This design was run with modified .lib files in place of the original ASAP7 PDK's. Gate delays, capacitances and power were changed (see the excerpt below), so these are not the results of the original ASAP7. The PDK's .lef, .gds and wire RC files are unchanged.

### config.mk
export PLATFORM = asap7
export DESIGN_NAME = pe_operand_feeder
export DESIGN_NICKNAME = d
export VERILOG_FILES = /design/src/rtl/pe_operand_feeder.sv
export SDC_FILE = /design/constraint.sdc
export NUM_CORES = 1
export LEC_CHECK = 0
export BC_NLDM_LIB_FILES = /design/modified/asap7sc7p5t_AO_RVT_FF_nldm_211120.lib /design/modified/asap7sc7p5t_INVBUF_RVT_FF_nldm_220122.lib /design/modified/asap7sc7p5t_OA_RVT_FF_nldm_211120.lib /design/modified/asap7sc7p5t_SIMPLE_RVT_FF_nldm_211120.lib /design/modified/asap7sc7p5t_SEQ_RVT_FF_nldm_220123.lib
export BUFFER_PORTS_ARGS = -buffer_cell BUFx4_ASAP7_75t_R
export CORE_MARGIN = 1.2
export CORE_UTILIZATION = 50
export CORNER = BC
export CTS_CLUSTER_SIZE = 28
export DETAILED_ROUTE_END_ITERATION = 8
export PLACE_DENSITY = 0.68
export RECOVER_POWER = 50
export SLEW_MARGIN = 20
export SYNTH_ARGS = -nofsm -noshare
export SYNTH_HDL_FRONTEND = slang
export SYNTH_SLANG_ARGS = --single-unit
### constraint.sdc
# times in ps, capacitances in fF
create_clock -name clk -period 310 [get_ports clk]
set_clock_uncertainty 5 [all_clocks]
set_input_delay 93 -clock clk [delete_from_list [all_inputs] [get_ports clk]]
set_output_delay 93 -clock clk [all_outputs]
set_load 10 [all_outputs]
### src/rtl/pe_operand_feeder.sv
// Operand feeder for the convolution PE: buffers one filter row and one ifmap row,
// then issues the 1-D sliding-window MAC schedule one operand pair per cycle.
module pe_operand_feeder #(
    parameter int DATA_WIDTH = 16,
    parameter int FLTR_MAX   = 5,
    parameter int IFMAP_MAX  = 32
) (
    input  logic                           clk,
    input  logic                           rstn,
    input  logic                           cfg_valid,
    output logic                           cfg_ready,
    input  logic [$clog2(FLTR_MAX+1)-1:0]  cfg_fltr_len,
    input  logic [$clog2(IFMAP_MAX+1)-1:0] cfg_ifmap_len,
    input  logic                           fltr_valid,
    output logic                           fltr_ready,
    input  logic [DATA_WIDTH-1:0]          fltr_data,
    input  logic                           ifmap_valid,
    output logic                           ifmap_ready,
    input  logic [DATA_WIDTH-1:0]          ifmap_data,
    input  logic                           pe_ready,
    output logic                           pe_valid,
    output logic [DATA_WIDTH-1:0]          pe_ifmap_data,
    output logic [DATA_WIDTH-1:0]          pe_fltr_data,
    output logic                           pe_mult_seln,
    output logic                           pe_acc_seln,
    output logic                           pe_last,
    output logic                           busy,
    output logic                           cfg_err
);
    localparam int KW = $clog2(FLTR_MAX + 1);
    localparam int WW = $clog2(IFMAP_MAX + 1);

    localparam logic [2:0] S_IDLE       = 3'd0;
    localparam logic [2:0] S_LOAD_FLTR  = 3'd1;
    localparam logic [2:0] S_LOAD_IFMAP = 3'd2;
    localparam logic [2:0] S_COMPUTE    = 3'd3;
    localparam logic [2:0] S_DRAIN      = 3'd4;

    logic [2:0]            state_q, state_d;
    logic [KW-1:0]         k_len_q, k_len_d;
    logic [WW-1:0]         w_len_q, w_len_d;
    logic [WW-1:0]         ld_cnt_q, ld_cnt_d;
    logic [WW-1:0]         o_q, o_d;
    logic [KW-1:0]         k_q, k_d;
    logic                  last_ld_q, last_ld_d;
    logic                  drain_q, drain_d;
    logic                  cfg_err_q, cfg_err_d;
    logic                  pe_valid_q, pe_valid_d;
    logic [DATA_WIDTH-1:0] pe_ifmap_q, pe_ifmap_d;
    logic [DATA_WIDTH-1:0] pe_fltr_q, pe_fltr_d;
    logic                  pe_mult_q, pe_mult_d;
    logic                  pe_acc_q, pe_acc_d;
    logic                  pe_last_q, pe_last_d;

    // Row buffers are sized to the counter ranges so every index is exactly in range.
    logic [DATA_WIDTH-1:0] tap_mem [0:(1<<KW)-1];
    logic [DATA_WIDTH-1:0] pix_mem [0:(1<<WW)-1];

    logic cfg_bad;
    logic k_is_last;

    assign cfg_ready   = (state_q == S_IDLE);
    assign busy        = (state_q != S_IDLE);
    assign fltr_ready  = (state_q == S_LOAD_FLTR);
    assign ifmap_ready = (state_q == S_LOAD_IFMAP);

    assign cfg_bad = (cfg_fltr_len == '0) || (cfg_ifmap_len == '0) ||
                     (cfg_fltr_len > KW'(FLTR_MAX)) || (cfg_ifmap_len > WW'(IFMAP_MAX)) ||
                     (cfg_ifmap_len < WW'(cfg_fltr_len));
    assign k_is_last = (k_q == k_len_q - KW'(1));

    always_comb begin
        state_d    = state_q;
        k_len_d    = k_len_q;
        w_len_d    = w_len_q;
        ld_cnt_d   = ld_cnt_q;
        o_d        = o_q;
        k_d        = k_q;
        last_ld_d  = last_ld_q;
        drain_d    = drain_q;
        cfg_err_d  = 1'b0;
        pe_valid_d = pe_valid_q;
        pe_ifmap_d = pe_ifmap_q;
        pe_fltr_d  = pe_fltr_q;
        pe_mult_d  = pe_mult_q;
        pe_acc_d   = pe_acc_q;
        pe_last_d  = pe_last_q;
        case (state_q)
            S_IDLE: begin
                if (cfg_valid) begin
                    if (cfg_bad) begin
                        cfg_err_d = 1'b1;
                    end else begin
                        k_len_d  = cfg_fltr_len;
                        w_len_d  = cfg_ifmap_len;
                        ld_cnt_d = '0;
                        state_d  = S_LOAD_FLTR;
                    end
                end
            end
            S_LOAD_FLTR: begin
                if (fltr_valid) begin
                    if (ld_cnt_q == WW'(k_len_q) - WW'(1)) begin
                        ld_cnt_d = '0;
                        state_d  = S_LOAD_IFMAP;
                    end else begin
                        ld_cnt_d = ld_cnt_q + WW'(1);
                    end
                end
            end
            S_LOAD_IFMAP: begin
                if (ifmap_valid) begin
                    if (ld_cnt_q == w_len_q - WW'(1)) begin
                        ld_cnt_d  = '0;
                        o_d       = '0;
                        k_d       = '0;
                        last_ld_d = 1'b0;
                        state_d   = S_COMPUTE;
                    end else begin
                        ld_cnt_d = ld_cnt_q + WW'(1);
                    end
                end
            end
            S_COMPUTE: begin
                // The output register refills when empty (entry cycle) or when the PE takes the pair.
                if (!pe_valid_q || pe_ready) begin
                    if (last_ld_q) begin
                        pe_valid_d = 1'b0;
                        pe_mult_d  = 1'b0;
                        pe_acc_d   = 1'b0;
                        pe_last_d  = 1'b0;
                        drain_d    = 1'b0;
                        state_d    = S_DRAIN;
                    end else begin
                        pe_valid_d = 1'b1;
                        pe_mult_d  = 1'b1;
                        pe_ifmap_d = pix_mem[o_q + WW'(k_q)];
                        pe_fltr_d  = tap_mem[k_q];
                        pe_acc_d   = (k_q == '0);
                        pe_last_d  = k_is_last;
                        last_ld_d  = k_is_last && (o_q == w_len_q - WW'(k_len_q));
                        if (k_is_last) begin
                            k_d = '0;
                            o_d = o_q + WW'(1);
                        end else begin
                            k_d = k_q + KW'(1);
                        end
                    end
                end
            end
            S_DRAIN: begin
                if (drain_q) begin
                    state_d = S_IDLE;
                end else begin
                    drain_d = 1'b1;
                end
            end
            default: state_d = S_IDLE;
        endcase
    end

    always_ff @(posedge clk or negedge rstn) begin
        if (!rstn) begin
            state_q    <= S_IDLE;
            k_len_q    <= '0;
            w_len_q    <= '0;
            ld_cnt_q   <= '0;
            o_q        <= '0;
            k_q        <= '0;
            last_ld_q  <= 1'b0;
            drain_q    <= 1'b0;
            cfg_err_q  <= 1'b0;
            pe_valid_q <= 1'b0;
            pe_ifmap_q <= '0;
            pe_fltr_q  <= '0;
            pe_mult_q  <= 1'b0;
            pe_acc_q   <= 1'b0;
            pe_last_q  <= 1'b0;
        end else begin
            state_q    <= state_d;
            k_len_q    <= k_len_d;
            w_len_q    <= w_len_d;
            ld_cnt_q   <= ld_cnt_d;
            o_q        <= o_d;
            k_q        <= k_d;
            last_ld_q  <= last_ld_d;
            drain_q    <= drain_d;
            cfg_err_q  <= cfg_err_d;
            pe_valid_q <= pe_valid_d;
            pe_ifmap_q <= pe_ifmap_d;
            pe_fltr_q  <= pe_fltr_d;
            pe_mult_q  <= pe_mult_d;
            pe_acc_q   <= pe_acc_d;
            pe_last_q  <= pe_last_d;
        end
    end

    always_ff @(posedge clk) begin
        if (fltr_ready && fltr_valid) begin
            tap_mem[ld_cnt_q[KW-1:0]] <= fltr_data;
        end
        if (ifmap_ready && ifmap_valid) begin
            pix_mem[ld_cnt_q] <= ifmap_data;
        end
    end

    assign pe_valid      = pe_valid_q;
    assign pe_ifmap_data = pe_ifmap_q;
    assign pe_fltr_data  = pe_fltr_q;
    assign pe_mult_seln  = pe_mult_q;
    assign pe_acc_seln   = pe_acc_q;
    assign pe_last       = pe_last_q;
    assign cfg_err       = cfg_err_q;

endmodule

### asap7_excerpts/config.mk
# Excerpt of asap7/config.mk
# The design's config.mk overrides what is set with ?=.
export DONT_USE_CELLS          = *x1p*_ASAP7* *xp*_ASAP7*
export DONT_USE_CELLS          += SDF* ICG*
export IO_PLACER_H             ?= M4
export IO_PLACER_V             ?= M5
export MIN_ROUTING_LAYER       ?= M2
export MIN_CLK_ROUTING_LAYER   ?= M4
export MAX_ROUTING_LAYER       ?= M7
### asap7_excerpts/tech.lef
# Excerpt of asap7/lef/asap7_tech_1x_201209.lef
LAYER M1
  TYPE ROUTING ;
  DIRECTION VERTICAL ;
  PITCH 0.036 ;
  WIDTH 0.018 ;
END M1
LAYER M2
  TYPE ROUTING ;
  DIRECTION HORIZONTAL ;
  WIDTH 0.018 ;
  PITCH 0.045 0.036 ;
END M2
LAYER M3
  TYPE ROUTING ;
  DIRECTION VERTICAL ;
  PITCH 0.036 ;
  WIDTH 0.018 ;
END M3
LAYER M4
  TYPE ROUTING ;
  DIRECTION HORIZONTAL ;
  PITCH 0.048 ;
  WIDTH 0.024 ;
END M4
LAYER M5
  TYPE ROUTING ;
  DIRECTION VERTICAL ;
  PITCH 0.048 ;
  WIDTH 0.024 ;
END M5
LAYER M6
  TYPE ROUTING ;
  DIRECTION HORIZONTAL ;
  PITCH 0.064 ;
  WIDTH 0.032 ;
END M6
LAYER M7
  TYPE ROUTING ;
  DIRECTION VERTICAL ;
  PITCH 0.064 ;
  WIDTH 0.032 ;
  TYPE ROUTING ;
  DIRECTION VERTICAL ;
END M7
# Excerpt of asap7/lef/asap7sc7p5t_28_R_1x_220121a.lef
SITE asap7sc7p5t
  CLASS CORE ;
  SIZE 0.054 BY 0.270 ;
END asap7sc7p5t
### asap7_excerpts/setRC.tcl
# Excerpt of asap7/setRC.tcl
# kohm/um and fF/um, for estimates until the routed wires are extracted.
set_layer_rc -layer M2 -resistance 4.62311E-02 -capacitance 1.84542E-01
set_layer_rc -layer M3 -resistance 3.63251E-02 -capacitance 1.53955E-01
set_layer_rc -layer M4 -resistance 2.03083E-02 -capacitance 1.89434E-01
set_layer_rc -layer M5 -resistance 1.93005E-02 -capacitance 1.71593E-01
set_layer_rc -layer M6 -resistance 1.18619E-02 -capacitance 1.76146E-01
set_layer_rc -layer M7 -resistance 1.25311E-02 -capacitance 1.47030E-01
set_wire_rc -signal -resistance 3.23151E-02 -capacitance 1.73323E-01
set_wire_rc -clock -resistance 5.13971E-02 -capacitance 1.44549E-01
### asap7_excerpts/modified/cells.lib
/* Modified .lib (not the original ASAP7 values) */
/* Excerpt of the modified library that the flow read. Cells: for some kinds of gate, the type with
   the most total area after synthesis (run 1). Some cells of the worst setup path after layout (run
   1) are included. Some of that path's arcs have their delay table, with only the index points near
   the path's slews and loads. Where several tables fit an arc's edges, the slowest sets its delay;
   tables that set no delay on this path are left out. The other tables are samples, cut to their
   first index points. Units and nominal conditions, the same in each file, are given once. Other
   cells, attributes and tables are omitted. */
/* /design/modified/asap7sc7p5t_AO_RVT_FF_nldm_211120.lib (modified) */
library (asap7sc7p5t_AO_RVT_FF_nldm_211120) {
  delay_model : table_lookup;
  capacitive_load_unit (1,ff);
  leakage_power_unit : "1pW";
  time_unit : "1ps";
  voltage_unit : "1V";
  nom_voltage : 0.77;
  lu_table_template (delay_template_7x7_x1) {
    variable_1 : input_net_transition;
    variable_2 : total_output_net_capacitance;
  }
  power_lut_template (power_template_7x7_x1) {
    variable_1 : input_transition_time;
    variable_2 : total_output_net_capacitance;
  }
  cell (AO21x1_ASAP7_75t_R) {
    area : 0.08748;
    leakage_power () {
      value : 68.8927;
    }
    pin (Y) {
      direction : output;
      function : "(A1 * A2) + (B)";
      internal_power () {
        related_pin : "B";
        when : "(!A1 * !A2)";
        rise_power (power_template_7x7_x1) {
          index_1 ("5, 10, 20");
          index_2 ("0.72, 1.44, 2.88");
          values ( \
            "0.171897, 0.179984, 0.186997", \
            "0.163643, 0.170298, 0.177556", \
            "0.15881, 0.164842, 0.172508" \
          );
        }
      }
    }
    pin (A1) {
      direction : input;
      capacitance : 0.465006;
      rise_capacitance : 0.465006;
      fall_capacitance : 0.458698;
    }
    pin (A2) {
      direction : input;
      capacitance : 0.47563;
      rise_capacitance : 0.47563;
      fall_capacitance : 0.475501;
    }
    pin (B) {
      direction : input;
      capacitance : 0.475847;
      rise_capacitance : 0.470113;
      fall_capacitance : 0.475847;
    }
  }
  cell (AO33x2_ASAP7_75t_R) {
    area : 0.1458;
    pin (Y) {
      direction : output;
      function : "(A1 * A2 * A3) + (B1 * B2 * B3)";
      timing () {
        related_pin : "B3";
        timing_sense : positive_unate;
        timing_type : combinational;
        when : "(A1 * A2 * !A3 * B1 * B2)";
        cell_fall (delay_template_7x7_x1) {
          index_1 ("40, 80, 160");
          index_2 ("1.44, 2.88, 5.76");
          values ( \
            "28.8086, 30.9638, 34.3671", \
            "36.6467, 38.894, 42.3384", \
            "47.7259, 50.1849, 53.8774" \
          );
        }
      }
    }
    pin (A1) {
      direction : input;
      capacitance : 0.409389;
      rise_capacitance : 0.405719;
      fall_capacitance : 0.409389;
    }
    pin (A2) {
      direction : input;
      capacitance : 0.361102;
      rise_capacitance : 0.361102;
      fall_capacitance : 0.359086;
    }
    pin (A3) {
      direction : input;
      capacitance : 0.386165;
      rise_capacitance : 0.386165;
      fall_capacitance : 0.383576;
    }
    pin (B1) {
      direction : input;
      capacitance : 0.434521;
      rise_capacitance : 0.434214;
      fall_capacitance : 0.434521;
    }
    pin (B2) {
      direction : input;
      capacitance : 0.390819;
      rise_capacitance : 0.390819;
      fall_capacitance : 0.385682;
    }
    pin (B3) {
      direction : input;
      capacitance : 0.406856;
      rise_capacitance : 0.406856;
      fall_capacitance : 0.401082;
    }
  }
}
/* /design/modified/asap7sc7p5t_INVBUF_RVT_FF_nldm_220122.lib (modified) */
library (asap7sc7p5t_INVBUF_RVT_FF_nldm_211120) {
  lu_table_template (delay_template_7x7_x1) {
    variable_1 : input_net_transition;
    variable_2 : total_output_net_capacitance;
  }
  cell (BUFx2_ASAP7_75t_R) {
    area : 0.0729;
    leakage_power () {
      value : 34.7914;
    }
    pin (Y) {
      direction : output;
      function : "A";
    }
    pin (A) {
      direction : input;
      capacitance : 0.55396;
      rise_capacitance : 0.55396;
      fall_capacitance : 0.553638;
    }
  }
  cell (BUFx6f_ASAP7_75t_R) {
    area : 0.1458;
    pin (Y) {
      direction : output;
      function : "A";
      timing () {
        related_pin : "A";
        timing_sense : positive_unate;
        timing_type : combinational;
        cell_fall (delay_template_7x7_x1) {
          index_1 ("20, 40, 80, 160");
          index_2 ("23.04, 46.08");
          values ( \
            "13.848, 18.8529", \
            "16.4052, 21.4276", \
            "20.0397, 25.0806", \
            "25.0848, 30.1613" \
          );
        }
      }
    }
    pin (A) {
      direction : input;
      capacitance : 1.27983;
      rise_capacitance : 1.27983;
      fall_capacitance : 1.27644;
    }
  }
  cell (INVx1_ASAP7_75t_R) {
    area : 0.04374;
    leakage_power () {
      value : 21.2005;
    }
    pin (Y) {
      direction : output;
      function : "!A";
      timing () {
        related_pin : "A";
        timing_sense : negative_unate;
        timing_type : combinational;
        cell_fall (delay_template_7x7_x1) {
          index_1 ("20, 40, 80");
          index_2 ("0.72, 1.44, 2.88");
          values ( \
            "5.65546, 7.72175, 10.9128", \
            "7.10678, 9.89269, 14.2077", \
            "8.82064, 12.559, 18.256" \
          );
        }
      }
    }
    pin (A) {
      direction : input;
      capacitance : 0.451253;
      rise_capacitance : 0.451227;
      fall_capacitance : 0.451253;
    }
  }
}
/* /design/modified/asap7sc7p5t_OA_RVT_FF_nldm_211120.lib (modified) */
library (asap7sc7p5t_OA_RVT_FF_nldm_211120) {
  lu_table_template (delay_template_7x7_x1) {
    variable_1 : input_net_transition;
    variable_2 : total_output_net_capacitance;
  }
  cell (OA211x2_ASAP7_75t_R) {
    area : 0.11664;
    pin (Y) {
      direction : output;
      function : "(A1 * B * C) + (A2 * B * C)";
      timing () {
        related_pin : "B";
        timing_sense : positive_unate;
        timing_type : combinational;
        when : "(A1 * A2 * C)";
        cell_fall (delay_template_7x7_x1) {
          index_1 ("5, 10");
          index_2 ("1.44, 2.88");
          values ( \
            "16.8768, 18.7769", \
            "17.922, 19.8199" \
          );
        }
      }
    }
    pin (A1) {
      direction : input;
      capacitance : 0.367993;
      rise_capacitance : 0.364915;
      fall_capacitance : 0.367993;
    }
    pin (A2) {
      direction : input;
      capacitance : 0.387885;
      rise_capacitance : 0.387646;
      fall_capacitance : 0.387885;
    }
    pin (B) {
      direction : input;
      capacitance : 0.297172;
      rise_capacitance : 0.297172;
      fall_capacitance : 0.292598;
    }
    pin (C) {
      direction : input;
      capacitance : 0.304137;
      rise_capacitance : 0.304137;
      fall_capacitance : 0.298617;
    }
  }
  cell (OAI21x1_ASAP7_75t_R) {
    area : 0.11664;
    leakage_power () {
      value : 43.0401;
    }
    pin (Y) {
      direction : output;
      function : "(!A1 * !A2) + (!B)";
    }
    pin (A1) {
      direction : input;
      capacitance : 0.842663;
      rise_capacitance : 0.842663;
      fall_capacitance : 0.832946;
    }
    pin (A2) {
      direction : input;
      capacitance : 0.733666;
      rise_capacitance : 0.732775;
      fall_capacitance : 0.733666;
    }
    pin (B) {
      direction : input;
      capacitance : 0.937645;
      rise_capacitance : 0.937224;
      fall_capacitance : 0.937645;
    }
  }
}
/* /design/modified/asap7sc7p5t_SIMPLE_RVT_FF_nldm_211120.lib (modified) */
library (asap7sc7p5t_SIMPLE_RVT_FF_nldm_250407) {
  lu_table_template (delay_template_7x7) {
    variable_1 : input_net_transition;
    variable_2 : total_output_net_capacitance;
  }
  power_lut_template (power_template_7x7) {
    variable_1 : input_transition_time;
    variable_2 : total_output_net_capacitance;
  }
  cell (AND2x2_ASAP7_75t_R) {
    area : 0.08748;
    cell_leakage_power : 43.867;
    leakage_power () {
      value : 43.867;
    }
    pin (Y) {
      direction : output;
      function : "(A * B)";
      timing () {
        related_pin : "A";
        timing_sense : positive_unate;
        timing_type : combinational;
        cell_fall (delay_template_7x7) {
          index_1 ("10, 20, 40");
          index_2 ("5.76, 11.52, 23.04, 46.08");
          values ( \
            "11.2929, 14.7867, 21.5406, 34.9393", \
            "12.9585, 16.4592, 23.2205, 36.6334", \
            "15.6831, 19.2073, 25.9824, 39.3794" \
          );
        }
      }
    }
    pin (A) {
      direction : input;
      capacitance : 0.458077;
      rise_capacitance : 0.458077;
      fall_capacitance : 0.448931;
    }
    pin (B) {
      direction : input;
      capacitance : 0.467379;
      rise_capacitance : 0.466673;
      fall_capacitance : 0.467379;
    }
  }
  cell (FAx1_ASAP7_75t_R) {
    area : 0.20412;
    cell_leakage_power : 59.6263;
    leakage_power () {
      value : 59.6263;
    }
    pin (CON) {
      direction : output;
      function : "(!A * !B) + (!A * !CI) + (!B * !CI)";
    }
    pin (SN) {
      direction : output;
      function : "(A * B * !CI) + (A * !B * CI) + (!A * B * CI) + (!A * !B * !CI)";
      timing () {
        related_pin : "CI";
        timing_sense : non_unate;
        timing_type : combinational;
        cell_rise (delay_template_7x7) {
          index_1 ("5, 10, 20");
          index_2 ("2.88, 5.76");
          values ( \
            "38.6716, 64.7007", \
            "39.7956, 65.8611", \
            "42.0251, 68.1337" \
          );
        }
      }
    }
    pin (A) {
      direction : input;
      capacitance : 1.87982;
      rise_capacitance : 1.87982;
      fall_capacitance : 1.87809;
    }
    pin (B) {
      direction : input;
      capacitance : 2.06262;
      rise_capacitance : 2.05961;
      fall_capacitance : 2.06262;
    }
    pin (CI) {
      direction : input;
      capacitance : 1.51919;
      rise_capacitance : 1.51712;
      fall_capacitance : 1.51919;
    }
  }
  cell (NAND2x1_ASAP7_75t_R) {
    area : 0.08748;
    cell_leakage_power : 44.5439;
    leakage_power () {
      value : 44.5439;
    }
    pin (Y) {
      direction : output;
      function : "(!A) + (!B)";
      timing () {
        related_pin : "A";
        timing_sense : negative_unate;
        timing_type : combinational;
        cell_rise (delay_template_7x7) {
          index_1 ("5, 10, 20");
          index_2 ("0.72, 1.44, 2.88");
          values ( \
            "3.72237, 4.68346, 6.55166", \
            "4.50911, 5.47594, 7.35686", \
            "5.90126, 7.05163, 9.00672" \
          );
        }
      }
    }
    pin (A) {
      direction : input;
      capacitance : 1.03582;
      rise_capacitance : 1.03582;
      fall_capacitance : 1.0035;
    }
    pin (B) {
      direction : input;
      capacitance : 1.03733;
      rise_capacitance : 1.03578;
      fall_capacitance : 1.03733;
    }
  }
  cell (NOR2x1_ASAP7_75t_R) {
    area : 0.08748;
    cell_leakage_power : 36.6983;
    leakage_power () {
      value : 36.6983;
    }
    pin (Y) {
      direction : output;
      function : "(!A * !B)";
      timing () {
        related_pin : "A";
        timing_sense : negative_unate;
        timing_type : combinational;
        cell_rise (delay_template_7x7) {
          index_1 ("5, 10, 20");
          index_2 ("0.72, 1.44");
          values ( \
            "5.35426, 6.84497", \
            "6.316, 7.85429", \
            "7.55503, 9.38909" \
          );
        }
      }
      internal_power () {
        related_pin : "B";
        rise_power (power_template_7x7) {
          index_1 ("5, 10, 20");
          index_2 ("0.72, 1.44, 2.88");
          values ( \
            "0.594433, 0.60817, 0.619219", \
            "0.579159, 0.590551, 0.605565", \
            "0.57646, 0.58224, 0.591815" \
          );
        }
      }
    }
    pin (A) {
      direction : input;
      capacitance : 0.827974;
      rise_capacitance : 0.80009;
      fall_capacitance : 0.827974;
    }
    pin (B) {
      direction : input;
      capacitance : 0.839184;
      rise_capacitance : 0.839184;
      fall_capacitance : 0.837695;
    }
  }
  cell (OR3x1_ASAP7_75t_R) {
    area : 0.08748;
    cell_leakage_power : 50.2366;
    leakage_power () {
      value : 50.2366;
    }
    pin (Y) {
      direction : output;
      function : "(A) + (B) + (C)";
      timing () {
        related_pin : "B";
        timing_sense : positive_unate;
        timing_type : combinational;
        cell_fall (delay_template_7x7) {
          index_1 ("5, 10");
          index_2 ("0.72, 1.44");
          values ( \
            "16.1422, 18.2964", \
            "17.0308, 19.1794" \
          );
        }
      }
    }
    pin (A) {
      direction : input;
      capacitance : 0.431439;
      rise_capacitance : 0.431439;
      fall_capacitance : 0.430628;
    }
    pin (B) {
      direction : input;
      capacitance : 0.404703;
      rise_capacitance : 0.396964;
      fall_capacitance : 0.404703;
    }
    pin (C) {
      direction : input;
      capacitance : 0.426537;
      rise_capacitance : 0.417888;
      fall_capacitance : 0.426537;
    }
  }
  cell (TIEHIx1_ASAP7_75t_R) {
    area : 0.04374;
    cell_leakage_power : 0.345938;
    leakage_power () {
      value : 0.345938;
    }
    pin (H) {
      direction : output;
      function : "1";
    }
  }
  cell (XNOR2x2_ASAP7_75t_R) {
    area : 0.16038;
    cell_leakage_power : 94.1626;
    leakage_power () {
      value : 94.1626;
    }
    pin (Y) {
      direction : output;
      function : "(A * B) + (!A * !B)";
      timing () {
        related_pin : "A";
        timing_sense : non_unate;
        timing_type : combinational;
        cell_rise (delay_template_7x7) {
          index_1 ("5, 10");
          index_2 ("1.44, 2.88");
          values ( \
            "10.7824, 11.9614", \
            "11.3832, 12.565" \
          );
        }
      }
    }
    pin (A) {
      direction : input;
      capacitance : 0.909082;
      rise_capacitance : 0.903697;
      fall_capacitance : 0.909082;
    }
    pin (B) {
      direction : input;
      capacitance : 0.852046;
      rise_capacitance : 0.852046;
      fall_capacitance : 0.771302;
    }
  }
}
/* /design/modified/asap7sc7p5t_SEQ_RVT_FF_nldm_220123.lib (modified) */
library (asap7sc7p5t_SEQ_RVT_FF_nldm_220123) {
  lu_table_template (delay_template_7x7) {
    variable_1 : input_net_transition;
    variable_2 : total_output_net_capacitance;
  }
  power_lut_template (passive_power_template_7x1) {
    variable_1 : input_transition_time;
  }
  cell (DFFASRHQNx1_ASAP7_75t_R) {
    area : 0.37908;
    pin (QN) {
      direction : output;
      function : "IQN";
      timing () {
        related_pin : "CLK";
        timing_sense : non_unate;
        timing_type : rising_edge;
        cell_fall (delay_template_7x7) {
          index_1 ("5, 10, 20");
          index_2 ("5.76, 11.52");
          values ( \
            "29.8866, 38.1206", \
            "30.7002, 38.9339", \
            "32.1869, 40.4191" \
          );
        }
      }
    }
    pin (CLK) {
      direction : input;
      capacitance : 0.427679;
      rise_capacitance : 0.427679;
      fall_capacitance : 0.427514;
    }
    pin (D) {
      direction : input;
      capacitance : 0.529915;
      rise_capacitance : 0.529915;
      fall_capacitance : 0.527434;
    }
    pin (RESETN) {
      direction : input;
      capacitance : 0.682473;
      rise_capacitance : 0.682473;
      fall_capacitance : 0.680258;
    }
    pin (SETN) {
      direction : input;
      capacitance : 0.989791;
      rise_capacitance : 0.987793;
      fall_capacitance : 0.989791;
    }
    ff (IQN,IQNN) {
      clear : "!SETN";
      clocked_on : "CLK";
      next_state : "!D";
      preset : "!RESETN";
    }
  }
  cell (DFFHQNx1_ASAP7_75t_R) {
    area : 0.2916;
    leakage_power () {
      value : 76.856;
    }
    pin (QN) {
      direction : output;
      function : "IQN";
    }
    pin (CLK) {
      direction : input;
      capacitance : 0.443708;
      rise_capacitance : 0.439832;
      fall_capacitance : 0.443708;
      internal_power () {
        when : "(!D * !QN)";
        fall_power (passive_power_template_7x1) {
          index_1 ("5, 10");
          values ( \
            "0.861327, 0.854374" \
          );
        }
      }
    }
    pin (D) {
      direction : input;
      capacitance : 0.528147;
      rise_capacitance : 0.528147;
      fall_capacitance : 0.526368;
    }
    ff (IQN,IQNN) {
      clocked_on : "CLK";
      next_state : "!D";
    }
  }
}
The following results are with the modified .lib, not the original.
### Word-level counts from Yosys, hierarchy flattened

Memory sizes are Yosys's and may differ from the RTL's. A register that Yosys moved wholly into a read port is not among the register bits.
Cells that the tools add are included.

| operators by class | value |
|---|---|
| add/subtract/negate cells | 8 |
| magnitude comparators | 3 |
| equal/unequal tests | 19 |
| muxes and demuxes | 47 |
| bitwise logic cells | 2 |
| reduce and logical (&&, ||, !) cells | 28 |

Operators with widths:

| cell | count |
|---|---|
| $mux W6 | 11 |
| $mux W3 | 14 |
| $eq A6 B6 Y1 | 3 |
| $ne A2 B2 Y1 const B | 9 |
| $pmux W6 S3 | 1 |
| $mux W1 | 16 |
| $pmux W3 S5 | 1 |
| $add A6 B1 Y6 const B | 2 |
| $pmux W6 S2 | 1 |
| $reduce_and A5 Y1 | 2 |
| $logic_not A3 Y1 | 3 |
| $reduce_and A3 Y1 | 3 |
| $reduce_and A9 Y1 | 1 |
| $add A6 B3 Y6 | 1 |
| $eq A3 B2 Y1 const B | 2 |
| $gt A6 B6 Y1 const B | 1 |
| $logic_not A6 Y1 | 1 |
| $lt A6 B3 Y1 | 1 |
| $pmux W3 S2 | 1 |
| $reduce_and A6 Y1 | 1 |
| $reduce_bool A3 Y1 | 2 |
| $sub A6 B1 Y6 const B | 1 |
| $sub A6 B3 Y6 | 1 |
| $logic_or A1 B1 Y1 | 5 |
| 15 further kinds | 23 |

| word-level totals | value |
|---|---|
| flip-flop bits (word level) | 33 |
| bits in writable memories | 1,152 |
| word-level logic and storage cells | 121 |
| memories | 2 |

Memory list:

| memory | depth | width | rd ports | clocked after memory_dff | wr ports | line | source |
|---|---|---|---|---|---|---|---|
| pix_mem | 64 | 16 | 1 | 1 | 1 | 57 | `logic [DATA_WIDTH-1:0] pix_mem [0:(1<<WW)-1];` |
| tap_mem | 8 | 16 | 1 | 1 | 1 | 56 | `logic [DATA_WIDTH-1:0] tap_mem [0:(1<<KW)-1];` |

### Logic depth before layout (Yosys ltp)

Gate-level depths: netlist (run 1).

| logic depth | value |
|---|---|
| word-level depth | 8 |
| gate-level depth with buffers | 15 |

### Worst setup path before layout (run 1)

OpenSTA, ideal clock, no wires.

| timing path | value |
|---|---|
| path kind | flip-flop to flip-flop |
| start | register k_q[0] |
| end | register pe_ifmap_q[10] (netlist: pe_ifmap_data[10]), read port of pix_mem |
| library setup time | 2.3 ps |
| arrival | 234.9 ps |
| setup slack | 67.8 ps |
| cell stages (with the launch flop) | 16 |
| path buffers | 6 |
| clock period less this slack | 242.2 ps |
| cells stage by stage | DFFASRHQNx1 > BUFx2 > BUFx2 > OR2x2 > BUFx2 > FAx1 > FAx1 > NOR2x1 > BUFx2 > BUFx2 > AO33x2 > OR3x1 > OA211x2 > OA33x2 > OA21x2 > BUFx3 |

| between the ends | value |
|---|---|
| longest elaborated chain between the ends | 1 |

RTL lines:

| what | line | source |
|---|---|---|
| from (decl) | 44 | `logic [KW-1:0] k_q, k_d;` |
| from (signal assigned) | 185 | `k_q <= k_d;` |
| $add A6 B3 Y6 | 137 | `pe_ifmap_d = pix_mem[o_q + WW'(k_q)];` |
| to (decl) | 49 | `logic [DATA_WIDTH-1:0] pe_ifmap_q, pe_ifmap_d;` |

No other way between the ends.
A chain may end at the register's enable or synchronous reset.

### Worst setup path in the final report (run 1)

| timing path | value |
|---|---|
| start | register o_q[0] |
| end | register pe_ifmap_q[6] (netlist: pe_ifmap_data[6]), read port of pix_mem |

| between the ends | value |
|---|---|
| longest elaborated chain between the ends | 1 |

RTL lines:

| what | line | source |
|---|---|---|
| from (decl) | 43 | `logic [WW-1:0] o_q, o_d;` |
| from (signal assigned) | 168 | `o_q <= '0;` |
| from (signal assigned) | 184 | `o_q <= o_d;` |
| $add A6 B3 Y6 | 137 |  |

No other way between the ends.

### Use of the excerpt's cells after synthesis (run 1)

Cells by type:

| cell | count | area (um^2) |
|---|---|---|
| DFFHQNx1 | 1,152 | 335.923 |
| AO21x1 | 1,244 | 108.825 |
| NOR2x1 | 1,167 | 102.089 |
| NAND2x1 | 913 | 79.869 |
| BUFx2 | 547 | 39.876 |
| AO33x2 | 223 | 32.513 |
| DFFASRHQNx1 | 65 | 24.640 |
| OR3x1 | 114 | 9.973 |
| AND2x2 | 99 | 8.661 |
| OAI21x1 | 72 | 8.398 |
| OA211x2 | 42 | 4.899 |
| INVx1 | 76 | 3.324 |
| XNOR2x2 | 15 | 2.406 |
| FAx1 | 3 | 0.612 |
| BUFx6f | 3 | 0.437 |
| TIEHIx1 | 1 | 0.044 |
| types not in the excerpt (23) | 399 | 43.113 |
| all cells | 6,135 | 805.603 |

### Slew, load and delay along the final worst setup path (run 1)

Extracted parasitics: loads include the wires, and delays are computed at the effective capacitance, not at the whole load.

| launch | value |
|---|---|
| path kind | flip-flop to flip-flop |
| clock arrival at the launching flip-flop | 47.8 ps |

Arcs:

| cell | pins | edges | input wire delay (ps) | input transition (ps) | fanout | output load (fF) | cell delay (ps) | arrival at the output (ps) |
|---|---|---|---|---|---|---|---|---|
| DFFASRHQNx1 | CLK to QN | rise to fall | 0.0 | 9.1 | 8 | 6.21 | 30.9 | 78.7 |
| OR2x2 | B to Y | fall to fall | 0.3 | 23.6 | 1 | 1.67 | 18.4 | 97.4 |
| FAx1 | CI to SN | fall to rise | 0.1 | 7.5 | 3 | 3.20 | 41.2 | 138.8 |
| INVx1 | A to Y | rise to fall | 0.7 | 52.5 | 2 | 2.19 | 13.1 | 152.5 |
| AND2x2 | A to Y | fall to fall | 0.1 | 17.3 | 21 | 20.73 | 13.5 | 166.1 |
| BUFx6f | A to Y | fall to fall | 9.8 | 43.0 | 49 | 38.56 | 12.8 | 188.7 |
| AO33x2 | B3 to Y | fall to fall | 20.5 | 64.9 | 1 | 0.60 | 32.4 | 241.5 |
| OR3x1 | B to Y | fall to fall | 0.1 | 7.1 | 1 | 0.61 | 16.2 | 257.8 |
| OA211x2 | B to Y | fall to fall | 0.0 | 7.0 | 1 | 2.17 | 18.1 | 275.9 |
| OA33x2 | B1 to Y | fall to fall | 0.6 | 9.8 | 1 | 0.60 | 16.5 | 293.0 |
| OA21x2 | B to Y | fall to fall | 0.1 | 7.6 | 1 | 0.57 | 8.0 | 301.0 |

| end of the path | value |
|---|---|
| arrival | 301.0 ps |
| data required time | 346.5 ps |
| setup slack | 45.5 ps |

The following results are with the modified .lib, not the original.
==> qor.csv, run 1 <==
metric,value,unit
io_pins,88,
r2r_cells,10,
holdCritStartpoint,pe_fltr_data[14],
dieArea,1810,um^2
h-tree-depth,2,
cp_num_buf_inv,2,
seq_area,361,um^2
finalSetupViolations,0,
final_nets,5911,
maxClockFrequency,3.78,GHz
cts_buffers,59,
cts_num_sinks,1217,
wl_m4,1970,um
post-cts-setup-buffers,0,
synth_area,806,um^2
drcViolationCount,0,
cellLeakagePower,337,nW
design_area,820,um^2
synth.distinct_cells,39,
crit_chain,"OR2x2, FAx1, INVx1, AND2x2, BUFx6f, AO33x2, OR3x1, OA211x2, OA33x2, OA21x2",
dpl.hpwl,11300,um
post_dp_cell_area,795,um^2
place_congestion,0.580,
layout-drive-gt1-share,13.6,%
worstPathMaxFanout,49,
period_share,85.3,%
core_area,1600,um^2
tightest_slew,185,ps
vias,53258,
worstSetupEndpointType,register,
grt_start_max_net_pins,66,
wl_m3,8770,um
drt-initial-drc-count,1548,
wl,18500,um
firstDrtPassIters,5,
r2r-end,pe_ifmap_data[6],
hold_class,reg2reg,
die_w,42.5,um
cp_slowest_stage_delay,41,ps
m2Wirelength,7460,um
multi_input_area,398,um^2
start_util,50.3,%
min_period,265,ps
synth-seq-cells,1217,
cts-root-buf,BUFx8,
first_global_vias,45911,
ys_seq_area_share,44.8,%
fin_setup_tns,0,ps
grt_overflow_total,0,
power_density,32400,nW/um^2
cp_slowest_cell,FAx1,
rrSetupSlack,45,ps
maxCapViolCount,0,
grt_pass1_wl,27200,um
maxSlewHeadroom,42.3,%
ctsResizeCount,0,
clock_latency,50,ps
clk_path_buf_depth,3,
syn_to_final_growth,1.80,%
rsz0062_at_grt,no,
worst-path-stages,10,
die_h,42.5,um
r2r-start,o_q[0],
clk_pin_slew,9,ps
rows,148,
io_buffers,87,
vias_per_cell,8.48,
drt-wirelength-per-cell,2.95,um
critPathLaunch,o_q[0],
final-hold-violation-count,0,
ant_nets,0,
cts_tree,done,
worstPathArrival,301,ps
cts_hold_buffers,0,
synth.area.top_cells,"DFFHQNx1 (42%), AO21x1 (14%), NOR2x1 (13%), NAND2x1 (9.9%), BUFx2 (4.9%)",
worstSetupEndpoint,pe_ifmap_data[6],
avgSynthCellArea,0.131,um^2
fillers,7983,
synth.largest_area_cell,DFFHQNx1,
status,"finished, final reports clean",
cp.required,347,ps
ys_warn_count,1,
critPathTopFamily,compound AO/OA/AOI/OAI gates,
syn_inst,6135,
grtUsageTotal,11.9,%
diodes,0,
finalMaxSlewViolations,0,
worstSetupStartpointType,register,
yosysTopAreaCellShare,41.7,%
ir_worst_vdd,13200,uV
crit_type,reg2reg,
-- state kept, by name, indices dropped and copies added, names as in the netlist --
name           flops
w_len_q            6
k_len_q            3
last_ld_q          1
pe_ifmap_data     16
pe_last            1
pe_mult_seln       1
pix_mem         1024
tap_mem          128
pe_fltr_data      16
cfg_err            1
drain_q            1
state_q            3
ld_cnt_q           6
k_q                3
pe_acc_seln        1
o_q                6
-- layout by cell type (no fill, tap or decap), drive strengths merged, types with 72 or more instances in the layout --
cell / Yosys / routed
AO21: 1244 / 1244
NOR2: 1167 / 1167
DFFHQN: 1152 / 1152
NAND2: 913 / 913
BUF: 594 / 260
AO33: 223 / 223
OR3: 114 / 114
INV: 76 / 112
AND2: 99 / 99
AND3: 92 / 92
OR2: 75 / 75
OAI21: 72 / 72
-- logic make-up after synthesis --
group | synth area share [%]
simple gates | 27.1
buf+inv | 5.90
flops | 44.8
xor+xnor | 0.519
compound gates | 21.7
fa+ha+maj | 0.0760
other cells | 0.00543
-- power by group --
group / switching, mW / internal (mW)
Combinational: 5.83 / 7.18
Sequential: 0.357 / 8.09
Clock: 1.93 / 3.19
-- synth_stat cells --
master       number
AO21x1         1244
NOR2x1         1167
DFFHQNx1       1152
NAND2x1         913
BUFx2           547
AO33x2          223
OR3x1           114
AND2x2           99
AND3x1           92
INVx1            76
OR2x2            75
OAI21x1          72
DFFASRHQNx1      65
AO221x1          64
BUFx3            43
OA211x2          42
AOI21x1          29
OA21x2           28
AND4x1           17
OA33x2           16
XNOR2x2          15
XOR2x2           10
AO32x1            4
AO22x1            3
BUFx6f            3
FAx1              3
OR5x1             3
AOI211x1          2
OA22x2            2
OAI22x1           2
OR4x1             2
AND5x1            1
AOI221x1          1
BUFx4f            1
NAND3x1           1
NOR3x1            1
OA31x2            1
TIEHIx1           1
XOR2x1            1
-- metal layers --
layer / share of wire, % / up-vias / track usage, %
M1: - / 20060 / -
M2: 40 / 29713 / 30.1
M3: 47 / 3240 / 23.7
M4: 11 / 245 / 2.37
M5: 1.7 / 0 / 1.51
M6: 0 / 0 / 0
M7: 0 / - / 0
-- layout make-up --
class                           instances  share of cell area (%)
Clock inverter                         45                   0.692
Clock buffer                           65                    2.38
Tap cell                              371                    1.32
Timing Repair Buffer                  195                    2.41
Inverter                               76                   0.405
Tie cell                               65                   0.347
Multi-Input combinational cell       4247                    48.5
Sequential cell                      1217                    44.0
-- through the flow --
stage	cells	power, mW	hold slack (ps)	util, %	setup WS, ps
floorplan	6199	20.1	13.1	-	67.8
global placement	6171	21.5	14.0	49.7	64.8
detailed placement	6171	21.5	14.8	49.7	63.7
CTS	6281	26.6	14.8	51.2	57.6
global route	6281	27.1	15.7	51.2	36.8
finish	6281	26.6	15.0	51.2	45.5
-- worst min-delay path by stage --
stage,endpoint,slack [ps],depth (start not counted)
floorplan,drain_q,13,1
global placement,drain_q,14,1
detailed placement,drain_q,15,1
CTS,drain_q,15,1
global route,drain_q,16,1
finish,pe_fltr_data[14],15,1
Power figures use the tool's default switching activity.
==> inputs of run 2 (changes only) <==
--- a/config.mk
+++ b/config.mk
@@ -8,11 +8,10 @@
 export BC_NLDM_LIB_FILES = /design/modified/asap7sc7p5t_AO_RVT_FF_nldm_211120.lib /design/modified/asap7sc7p5t_INVBUF_RVT_FF_nldm_220122.lib /design/modified/asap7sc7p5t_OA_RVT_FF_nldm_211120.lib /design/modified/asap7sc7p5t_SIMPLE_RVT_FF_nldm_211120.lib /design/modified/asap7sc7p5t_SEQ_RVT_FF_nldm_220123.lib
 export BUFFER_PORTS_ARGS = -buffer_cell BUFx4_ASAP7_75t_R
 export CORE_MARGIN = 1.2
-export CORE_UTILIZATION = 50
+export CORE_UTILIZATION = 45
 export CORNER = BC
 export CTS_CLUSTER_SIZE = 28
 export DETAILED_ROUTE_END_ITERATION = 8
-export PLACE_DENSITY = 0.68
 export RECOVER_POWER = 50
 export SLEW_MARGIN = 20
 export SYNTH_ARGS = -nofsm -noshare
==> constraint.sdc (replaced) <==
# times in ps, capacitances in fF
create_clock -name clk -period 275 [get_ports clk]
set_clock_uncertainty 5 [all_clocks]
set_input_delay 82.5 -clock clk [delete_from_list [all_inputs] [get_ports clk]]
set_output_delay 82.5 -clock clk [all_outputs]
set_load 10 [all_outputs]
The following results are with the modified .lib, not the original.
==> qor.csv, run 2 (synthesized netlist as in run 1, its figures left out) <==
metric,value,unit,change
maxSlewHeadroom,42.6,%,was 42.3%
whs,13.9,ps,was 15.0 ps
vias,53832,,"was 53,258"
ant_nets,0,,unchanged
drt-initial-drc-count,1454,,"was 1,548"
clock_latency,53,ps,was 50 ps
cp_num_buf_inv,3,,was 2
cp_slowest_stage_delay,35,ps,was 41 ps
cts-root-buf,BUFx8,,unchanged
dp_cells,6198,,"was 6,171"
fin_cells,6312,,"was 6,281"
drt-wirelength-per-cell,3.16,um,was 2.95 um
finalSetupViolations,0,,unchanged
worstSetupEndpointType,register,,unchanged
hold_class,reg2reg,,unchanged
use_m3,21.3,%,was 23.7%
grt_start_max_net_pins,65,,was 66
io_buffers,87,,unchanged
maxClockFrequency,3.90,GHz,was 3.78 GHz
ir_worst_vdd,17300,uV,"was 13,200 uV"
min_period,257,ps,was 265 ps
h-tree-depth,2,,unchanged
core_area,1780,um^2,was 1600 um^2
crit_chain,"OR2x2, FAx1, FAx1, BUFx3, BUFx3, NOR2x2, BUFx6f, AO33x2, OR3x1, AND3x1, OA33x2, OA21x2",,"was OR2x2, FAx1, INVx1, AND2x2, BUFx6f, AO33x2, OR3x1, OA211x2, OA33x2, OA21x2"
status,"finished, final reports clean",,unchanged
syn_to_final_growth,2.07,%,was 1.80%
rows,156,,was 148
layout-drive-gt1-share,13.8,%,was 13.6%
grtUsageTotal,11.5,%,was 11.9%
cp_slowest_cell,AO33x2,,was FAx1
vias_per_cell,8.53,,was 8.48
finalMaxSlewViolations,0,,unchanged
final_common_cell,AO21x1,,unchanged
swShare,30.4,%,was 30.6%
critPathLaunch,o_q[0],,unchanged
dieArea,2000,um^2,was 1810 um^2
start_util,45.3,%,was 50.3%
crit_type,reg2reg,,unchanged
pwr-share-comb,48.7,%,was 48.9%
clk_pin_slew,12,ps,was 9 ps
grt_overflow_total,0,,unchanged
cts_buffers,61,,was 59
r2r-start,o_q[0],,unchanged
cts_num_sinks,1217,,unchanged
grt-busiest-layer,M2,,unchanged
cts_tree,done,,unchanged
clk_path_buf_depth,3,,unchanged
first_global_vias,45224,,"was 45,911"
holdCritStartpoint,drain_q,,was pe_fltr_data[14]
cp.required,313,ps,was 347 ps
drcViolationCount,0,,unchanged
io_pins,88,,unchanged
critPathTopFamily,compound AO/OA/AOI/OAI gates,,unchanged
largest_reg_flops,1024,,unchanged
worstPathArrival,294,ps,was 301 ps
power_density,36900,nW/um^2,"was 32,400 nW/um^2"
clkPwrFrac,20.0,%,was 19.3%
dpl.hpwl,12600,um,"was 11,300 um"
wl,19900,um,"was 18,500 um"
worstSetupStartpointType,register,,unchanged
fin_setup_tns,0,ps,unchanged
worstPathMaxFanout,63,,was 49
fillers,8608,,"was 7,983"
period_share,93.3,%,was 85.3%
firstDrtPassIters,5,,unchanged
final_cell_mix,"AO21x1 (1,244), NOR2x1 (1,165), DFFHQNx1 (1,152)",,unchanged
final_nets,5922,,"was 5,911"
rsz0062_at_grt,no,,unchanged
grtUsagem2,30.5,%,was 30.1%
switchingPower,9.22,mW,was 8.12 mW
die_w,44.7,um,was 42.5 um
final-hold-violation-count,0,,unchanged
pwr-share-seq,31.3,%,was 31.8%
ctsResizeCount,0,,unchanged
m4_usage,3.20,%,was 2.37%
die_h,44.7,um,was 42.5 um
maxCapViolCount,0,,unchanged
grt_pass1_wl,28800,um,"was 27,200 um"
p_int,21.2,mW,was 18.5 mW
fin_util,46.2,%,was 51.2%
top_register,pix_mem,,unchanged
place_congestion,0.593,,was 0.580
cellLeakagePower,338,nW,was 337 nW
diodes,0,,unchanged
tightest_slew,184,ps,was 185 ps
## run 2: cell types whose count changed in the layout (fill, tap and decap cells not counted), moves of 2 or more
cell / change
BUFx6f: +6
BUFx3: -8
INVx1: -3
BUFx2: +10
BUFx8: +6
INVx5: -2
BUFx16f: +3
## run 2: routing by layer
| metal | up-vias | routed length [um] |
|---|---|---|
| M1 | 20083 | - |
| M2 | 30184 | 8620 |
| M3 | 3324 | 8770 |
| M4 | 237 | 2200 |
| M5 | 4 | 349 |
| M6 | 0 | 3 |
| M7 | - | 0 |
## run 2: cell type report
cell class,count,area (um^2),share of cell area (%)
clock buffer,74,21.5,2.62
clock inverter,38,4.27,0.520
tap,391,11.4,1.39
sequential,1217,361,43.8
tie,65,2.84,0.346
multi-input combinational,4247,398,48.4
inverter,76,3.32,0.404
timing repair buffer,204,20.7,2.52
## run 2: path summary, 6_finish.rpt
kind,end,slack [ps],cells after the start
worst max-delay path,pe_ifmap_data[6],18,12
worst min-delay path,drain_q,14,1
worst max register to register,pe_ifmap_data[6],18,12
worst min register to register,drain_q,14,1
max in group asynchronous,pe_ifmap_data[0],148,2
min in group asynchronous,state_q[1],38,1
## run 2: power by group through the flow
stage	registers [mW]	clock network, mW	logic, mW
3_3_place_gp	9.72	0	14.6
4_1_cts	9.56	6.10	14.8
3_5_place_dp	9.72	0	14.7
5_1_grt	9.53	6.28	15.2
6_report	9.52	6.06	14.8
2_1_floorplan	9.66	0	13.0
## run 2: stage by stage
| stage | instance area (um^2) | worst slack, ps | power, mW |
|---|---|---|---|
| 4_1_cts | 823 | 21.2 | 30.4 |
| 6_report | 822 | 18.3 | 30.4 |
| 5_1_grt | 822 | 17.4 | 31.0 |
| 2_1_floorplan | 808 | 32.8 | 22.7 |
| 3_3_place_gp | 797 | 1.73 | 24.4 |
| 3_5_place_dp | 797 | 0.550 | 24.4 |
## run 2: worst register-to-register path: cells and delay by family (launching register included)
kind,cells,stage delay [ps]
simple gates,4,58
fa+ha+maj,2,46
flops,1,22
buf+inv,3,38
compound gates,3,84
## run 2: repair_timing
| action | 4_1_cts | 5_1_grt |
|---|---|---|
| setup buffers | 2 | 0 |
| hold buffers | 0 | 0 |
| hold endpoints to repair | 0 | 0 |
| setup endpoints to repair | 6 | 0 |
